### config.mk
export PLATFORM = ihp-sg13g2
export DESIGN_NAME = regfile_mp_sb_flat
export DESIGN_NICKNAME = d
export VERILOG_FILES = /design/src/rtl/regfile_mp_sb_if.sv /design/src/rtl/regfile_mp_sb.sv /design/src/flat_wrapper.sv
export SDC_FILE = /design/constraint.sdc
export NUM_CORES = 2
export LEC_CHECK = 0
export BUFFER_PORTS_ARGS = -buffer_cell sg13g2_buf_2
export CORE_UTILIZATION = 60
export DETAILED_ROUTE_END_ITERATION = 8
export PLACE_DENSITY = 0.76
export SYNTH_ARGS = -nofsm -noshare
export SYNTH_HDL_FRONTEND = slang
export SYNTH_SLANG_ARGS = --single-unit
### constraint.sdc
create_clock -name clk -period 1.7 [get_ports clk]
set_input_delay 0.085 -clock clk [delete_from_list [all_inputs] [get_ports clk]]
set_output_delay 0.085 -clock clk [all_outputs]
set_load 0.1 [all_outputs]
### src/rtl/regfile_mp_sb_if.sv
// Register-file bus: read ports, two write ports, scoreboard issue and trace PC.
// master drives addresses/writes/issue; slave is the register file.
interface regfile_mp_sb_if #(
  parameter int unsigned DW  = 32,
  parameter int unsigned AW  = 5,
  parameter int unsigned NRD = 2
);
  logic [NRD*AW-1:0] rd_addr;
  logic [NRD*DW-1:0] rd_data;
  logic [NRD-1:0]    rd_busy;
  logic              wa_en;
  logic [AW-1:0]     wa_addr;
  logic [DW-1:0]     wa_data;
  logic              wb_en;
  logic [AW-1:0]     wb_addr;
  logic [DW-1:0]     wb_data;
  logic              iss_en;
  logic [AW-1:0]     iss_addr;
  logic [31:0]       trace_pc;
  logic              busy_any;

  modport master (
    output rd_addr, wa_en, wa_addr, wa_data, wb_en, wb_addr, wb_data, iss_en, iss_addr, trace_pc,
    input  rd_data, rd_busy, busy_any
  );

  modport slave (
    input  rd_addr, wa_en, wa_addr, wa_data, wb_en, wb_addr, wb_data, iss_en, iss_addr, trace_pc,
    output rd_data, rd_busy, busy_any
  );
endinterface

### src/rtl/regfile_mp_sb.sv
// Multi-read, dual-write register file with write bypass and a busy-bit scoreboard.
// Optional write trace printing is enabled by defining REGFILE_TRACE_EN.
module regfile_mp_sb #(
  parameter int unsigned DW       = 32,
  parameter int unsigned AW       = 5,
  parameter int unsigned NRD      = 2,
  parameter bit          ZERO_REG = 1'b1
) (
  input logic            clk,
  input logic            rst,
  regfile_mp_sb_if.slave bus
);
  localparam int unsigned NREG = 2 ** AW;

  logic [DW-1:0]   mem_q [NREG] = '{default: '0};
  logic [NREG-1:0] busy_q, busy_d;
  logic            busy_any_q;
  logic            wa_eff, wb_eff, iss_eff;

  assign wa_eff  = bus.wa_en  && (!ZERO_REG || bus.wa_addr  != '0);
  assign wb_eff  = bus.wb_en  && (!ZERO_REG || bus.wb_addr  != '0);
  assign iss_eff = bus.iss_en && (!ZERO_REG || bus.iss_addr != '0);

  // Port B outranks port A on a same-address collision, both here and in storage.
  function automatic logic [DW-1:0] rd_value(input logic [AW-1:0] a);
    if (ZERO_REG && a == '0)          return '0;
    if (wb_eff && bus.wb_addr == a)   return bus.wb_data;
    if (wa_eff && bus.wa_addr == a)   return bus.wa_data;
    return mem_q[a];
  endfunction

  // Data arriving by bypass this cycle is never reported as busy.
  function automatic logic rd_pending(input logic [AW-1:0] a);
    if (ZERO_REG && a == '0)                                  return 1'b0;
    if ((wb_eff && bus.wb_addr == a) || (wa_eff && bus.wa_addr == a)) return 1'b0;
    return busy_q[a];
  endfunction

  always_comb begin
    bus.rd_data = '0;
    bus.rd_busy = '0;
    for (int k = 0; k < NRD; k++) begin
      bus.rd_data[k*DW +: DW] = rd_value(bus.rd_addr[k*AW +: AW]);
      bus.rd_busy[k]          = rd_pending(bus.rd_addr[k*AW +: AW]);
    end
  end

  // Issue is applied last so it wins over a same-cycle clear.
  always_comb begin
    busy_d = busy_q;
    if (wa_eff)  busy_d[bus.wa_addr]  = 1'b0;
    if (wb_eff)  busy_d[bus.wb_addr]  = 1'b0;
    if (iss_eff) busy_d[bus.iss_addr] = 1'b1;
  end

  always_ff @(posedge clk) begin
    if (rst) begin
      for (int r = 0; r < NREG; r++) mem_q[r] <= '0;
      busy_q     <= '0;
      busy_any_q <= 1'b0;
    end else begin
      if (wa_eff) mem_q[bus.wa_addr] <= bus.wa_data;
      if (wb_eff) mem_q[bus.wb_addr] <= bus.wb_data;
      busy_q     <= busy_d;
      busy_any_q <= |busy_d;
`ifdef REGFILE_TRACE_EN
      if (wa_eff && !(wb_eff && bus.wb_addr == bus.wa_addr))
        $display("@%h: $%d <= %h", bus.trace_pc, bus.wa_addr, bus.wa_data);
      if (wb_eff)
        $display("@%h: $%d <= %h", bus.trace_pc, bus.wb_addr, bus.wb_data);
`endif
    end
  end

`ifndef REGFILE_TRACE_EN
  logic unused_trace_pc;
  assign unused_trace_pc = ^bus.trace_pc;
`endif

  assign bus.busy_any = busy_any_q;
endmodule

### src/flat_wrapper.sv
// flat-port wrapper written by rule: the top's interface ports become plain ports
module regfile_mp_sb_flat 
#(
  parameter int unsigned DW       = 32,
  parameter int unsigned AW       = 5,
  parameter int unsigned NRD      = 2,
  parameter bit          ZERO_REG = 1'b1
)
  (clk, rst, bus_rd_addr, bus_wa_en, bus_wa_addr, bus_wa_data, bus_wb_en, bus_wb_addr, bus_wb_data, bus_iss_en, bus_iss_addr, bus_trace_pc, bus_rd_data, bus_rd_busy, bus_busy_any);
  regfile_mp_sb_if #(.DW(DW), .AW(AW), .NRD(NRD)) bus_i ();
  input logic clk;
  input logic rst;
  input wire logic [$bits(bus_i.rd_addr)-1:0] bus_rd_addr;
  input wire logic [$bits(bus_i.wa_en)-1:0] bus_wa_en;
  input wire logic [$bits(bus_i.wa_addr)-1:0] bus_wa_addr;
  input wire logic [$bits(bus_i.wa_data)-1:0] bus_wa_data;
  input wire logic [$bits(bus_i.wb_en)-1:0] bus_wb_en;
  input wire logic [$bits(bus_i.wb_addr)-1:0] bus_wb_addr;
  input wire logic [$bits(bus_i.wb_data)-1:0] bus_wb_data;
  input wire logic [$bits(bus_i.iss_en)-1:0] bus_iss_en;
  input wire logic [$bits(bus_i.iss_addr)-1:0] bus_iss_addr;
  input wire logic [$bits(bus_i.trace_pc)-1:0] bus_trace_pc;
  output wire logic [$bits(bus_i.rd_data)-1:0] bus_rd_data;
  output wire logic [$bits(bus_i.rd_busy)-1:0] bus_rd_busy;
  output wire logic [$bits(bus_i.busy_any)-1:0] bus_busy_any;
  assign bus_i.rd_addr = bus_rd_addr;
  assign bus_i.wa_en = bus_wa_en;
  assign bus_i.wa_addr = bus_wa_addr;
  assign bus_i.wa_data = bus_wa_data;
  assign bus_i.wb_en = bus_wb_en;
  assign bus_i.wb_addr = bus_wb_addr;
  assign bus_i.wb_data = bus_wb_data;
  assign bus_i.iss_en = bus_iss_en;
  assign bus_i.iss_addr = bus_iss_addr;
  assign bus_i.trace_pc = bus_trace_pc;
  assign bus_rd_data = bus_i.rd_data;
  assign bus_rd_busy = bus_i.rd_busy;
  assign bus_busy_any = bus_i.busy_any;
  regfile_mp_sb #(.DW(DW), .AW(AW), .NRD(NRD), .ZERO_REG(ZERO_REG)) u_core (.clk(clk), .rst(rst), .bus(bus_i));
endmodule
======== Word level (Yosys, flattened, before mapping) ========
Memory sizes are Yosys's and may differ from the RTL's.
Cells that the tools add are included.
W data, S select, Z words.
storage, ports and cells
  input bits .............................. 126
  word-level logic and storage cells ...... 103
  output and inout bits ................... 67
  RAM bits ................................ 1,024
  bits in registers ....................... 33
  memories ................................ 1
operators by class
  bitwise operators ....................... 5
  reduce and logical (&&, ||, !) cells .... 20
  mux-type cells .......................... 63
  order comparisons ....................... 8
  equality and inequality tests ........... 4
memory list
  memory        words  width  read ports  clocked after Yosys merged registers in  wr ports  RTL line             RTL
  u_core.mem_q  32     32     2           0                                        32        regfile_mp_sb.sv:15  logic [DW-1:0] mem_q [NREG] = '{default: '0};
operators with widths
  operator              count
  $mux W32              17
  $reduce_or A32 Y1     3
  $and A32 B32 Y32      2
  $not A32 Y32          2
  $mux W1               39
  $or A32 B32 Y32       1
  $lt A5 B6 Y1 const B  5
  $eq A5 B5 Y1          4
  $demux W1 S5          3
  $ge A5 B1 Y1 const B  3
  $reduce_bool A5 Y1    3
  $bmux W1 S5           2
  $logic_and A1 B1 Y1   10
  $logic_not A5 Y1      2
  $mux W5               2
  $logic_or A1 B1 Y1    2

======== Depth between registers and ports, before layout ========
  word-level depth ........................ 12
  gate-level depth with buffers ........... 12
  gate-level depth less buffers ........... 7

======== Least setup slack after synthesis ========
Ideal clock, no wire load.
  kind .................................... input-to-output
  from .................................... input bus_rd_addr[5]
  to ...................................... output bus_rd_busy[1]
  stages on the path ...................... 8
  buffers on the path ..................... 4
  required time ........................... 1.615 ns
  data arrival time ....................... 2.191 ns
  slack ................................... -0.576 ns
  cells stage by stage .................... buf_4 -> buf_8 -> buf_4 -> buf_4 -> mux4_1 -> mux4_1 -> a21oi_1 -> nor4_1
on the way
  longest elaborated chain between the ends .. 7
  elaborated cells between the ends (all ways) .. 14
  classes of those cells .................. eq/ne (2); mux (8); reduce/logical (4)
ends and longest elaborated chain
  what                                                                 RTL line             RTL
  start, declared                                                      flat_wrapper.sv:13   input wire logic [$bits(bus_i.rd_addr)-1:0] bus_rd_addr;
  parallel branches: the longest is 6 deep, another holds $bmux W1 S5  -
  $mux W1 *                                                            regfile_mp_sb.sv:35  if ((wb_eff && bus.wb_addr == a) || (wa_eff && bus.wa_addr == a)) return 1'b0;
  end, declared                                                        flat_wrapper.sv:24   output wire logic [$bits(bus_i.rd_busy)-1:0] bus_rd_busy;
Mark *: on every way between the ends. The select of a mux whose other input is x is not followed.

==> results.tsv <==
metric	value	unit
final.fill_count	8778	
design_power_total	65.6	mW
critical_path.n_buffers_inverters	4	
fin_hold_ws	0.0809	ns
routed_wire_length_per_instance	45.9	um
drt-vias-per-instance	7.61	
row_count	124	
clock_path_buffers	4	
cts_inserted_buffers	177	
area_of_combinational_cells_with_multiple_inputs	72000	um^2
postRouteAntennaNets	0	
routed_wirelength	472	mm
portBuffers	160	
min-delay-path-class	in2reg	
regToRegSetupSlack	0.62	ns
cp.required	1.62	ns
mappedNetlistArea	133000	um^2
critical_path.endpoint_type	output port	
n_tap_cell	0	
drtIter0Drc	10800	
ys_ff_latch	1024	
die_y	506	um
power.static_leakage	4770	nW
place_area	155000	um^2
period_share	121	%
timing_max_transition_violations_final	0	
htreeDepth	5	
clock_tree_from_tritoncts	done	
drv_cap	0	
core-area	221000	um^2
max_freq	486	MHz
die-area	256000	um^2
crit_family	compound AO/OA/AOI/OAI gates	
area_growth_syn_to_layout	25.3	%
grt_pass1_wl	647	mm
peak_fanout_along_the_critical_path	2	
post_layout_inst_area	167000	um^2
setup_tns	-4.20	ns
worstPathCellList	nand2b_1, o21ai_1, a221oi_1, buf_2, a22oi_1, nand4_1, o21ai_1, buf_4, o21ai_1, buf_4, buf_16	
final_util	75.7	%
power.density	392	nW/um^2
setup_repair_after_global_routing_missed_its_margin	yes	
worst_setup_path_start_kind	flip-flop	
ys_dominant_reg_cell	sg13g2_dfrbpq_1	
dr_total_vias	78300	
hold_viol_final	0	
drt_drc_violations_left	0	
cts_num_sinks	1024	
fin_ws	-0.357	ns
synthesis.instances	7980	
grt_max_degree	17	
post_synth.cell_area_avg	16.7	um^2
place.detailed.hpwl	359	mm
drive_above_1_share	17.4	%
finalSetupViolations	55	
initial_core_util	60.4	%
path_clk_slew	0.03	ns
die_x	506	um
cts_root_buffer	sg13g2_buf_16	
criticalPathCategory	reg2out	
grt_antenna_before_repair	0	
vias_in_the_first_global_route	70500	
crit_arrival	1.97	ns
timing.critical_path.slowest_cell_delay	0.20	ns
vdd_ir_drop_max	29100	uV
relSlewSlack	76.8	%
gr_util_all_layers	22.8	%
place.gp.congestion	0.616	
pin_count	193	
synth_seq_area_share	37.6	%
clock_network_latency_to_the_later_pin_of_the_worst_skew_pair	0.42	ns
critical_path.most_common_cell	sg13g2_o21ai_1	
run_status	finished, violations left	
distinct_cell_type_count_after_synthesis	41	
num-nets-final	10400	
drt_first_pass_iters	6	
drv_fanout	5	
globalRouteOverflowTotal	0	
failed_checks	fanout limit, setup timing	
register_area	50900	um^2
tightestPinTransition	0.581	ns
timing.final.crit_period	2.06	ns
synth.yosys.warnings	1	
worst_path_max_delay_cell	sg13g2_a221oi_1	
skew	0.00436	ns
[per-layer routing]
metal	wire (um)	GRT usage, %
Metal2	184000	49.8
Metal3	200000	35.3
Metal4	78200	6.58
Metal5	10700	1.24
[worst reg2reg max path, stage by stage (launching register included)]
cell and delay (ns):
sg13g2_dfrbpq_1 0.24, sg13g2_inv_1 0.06, sg13g2_nor3_1 0.11, sg13g2_a21oi_1 0.05
sg13g2_o21ai_1 0.10, sg13g2_dlygate4sd3_1 0.40
[power by group]
group / internal [mW] / total (mW) / switching [mW]
Clock: 15.2 / 23.3 / 8.16
Sequential: 33.4 / 33.8 / 0.345
Combinational: 3.94 / 8.45 / 4.52
[repair_timing]
| action | 4_1_cts | 5_1_grt |
|---|---|---|
| pin swaps | 176 | 115 |
| endpoints found under the hold margin | 221 | 0 |
| setup endpoints to repair | 66 | 67 |
| hold buffers | 83 | 0 |
| gates resized for setup | 435 | 160 |
| setup buffers | 74 | 49 |
[synth_stat cells, drive strengths merged, types with 22 or more instances]
cell | number | area, um^2
nand3b | 22 | 279
a21o | 57 | 724
nand2b | 93 | 849
inv | 123 | 684
nor2b | 154 | 1420
a21oi | 323 | 2930
mux2 | 872 | 15800
nand2 | 244 | 1780
and2 | 33 | 299
mux4 | 462 | 17600
nand3 | 57 | 517
a221oi | 111 | 1610
a22oi | 185 | 2010
o21ai | 319 | 2890
nor2 | 1734 | 12600
dfrbpq | 1024 | 50200
buf | 1091 | 10900
nor3 | 975 | 8890
[placed cells by master, fill, tap and decap left out, types with 305 or more instances in the layout]
master,netlist,layout
sg13g2_buf_2,339,473
sg13g2_mux4_1,462,462
sg13g2_nor3_1,969,963
sg13g2_nor2_1,1725,1707
sg13g2_dfrbpq_2,0,393
sg13g2_o21ai_1,319,319
sg13g2_dfrbpq_1,1024,631
sg13g2_buf_8,61,305
sg13g2_buf_1,504,1042
sg13g2_mux2_1,872,866
sg13g2_tiehi,1,1024
[through the flow]
step	worst slack (ns)	std cells
floorplan	-0.119	9003
finish	-0.357	10300
CTS	-0.371	10200
global route	-0.498	10300
detailed placement	-0.380	9918
global placement	-0.382	9918
[final cells by class]
type | count | area share, %
antenna | 17 | 0.0554
clock buffer | 177 | 4.81
inverter | 123 | 0.412
multi-input combinational | 5741 | 43.1
sequential | 1024 | 30.5
tie | 1024 | 4.45
timing repair buffer | 2187 | 16.7
[flip-flops by register name, summed over array words and instances, names as in the netlist]
register,count
u_core.mem_q,992
u_core.busy_q,31
u_core.bus.busy_any,1
[path summary, 6_finish.rpt]
| check | startpoint | endpoint | cells after the start |
|---|---|---|---|
| setup / recovery | u_core.mem_q[15][31]$_DFFE_PP_ | bus_rd_data[31] | 11 |
| hold / removal | bus_wb_data[29] | u_core.mem_q[11][29]$_DFFE_PP_ | 4 |
| setup reg to reg | u_core.mem_q[2][4]$_DFFE_PP_ | u_core.mem_q[2][4]$_DFFE_PP_ | 5 |
| hold reg to reg | u_core.mem_q[27][8]$_DFFE_PP_ | u_core.mem_q[27][8]$_DFFE_PP_ | 2 |
[cells by family after synthesis]
kind of cell / share of synthesized area (%)
simple gates: 20.7
mux: 25.1
buf+inv: 8.73
flops: 37.6
compound gates: 7.63
xor+xnor: 0.218
other cells: 0.00544
No activity file was read; power rests on OpenSTA's default activity.
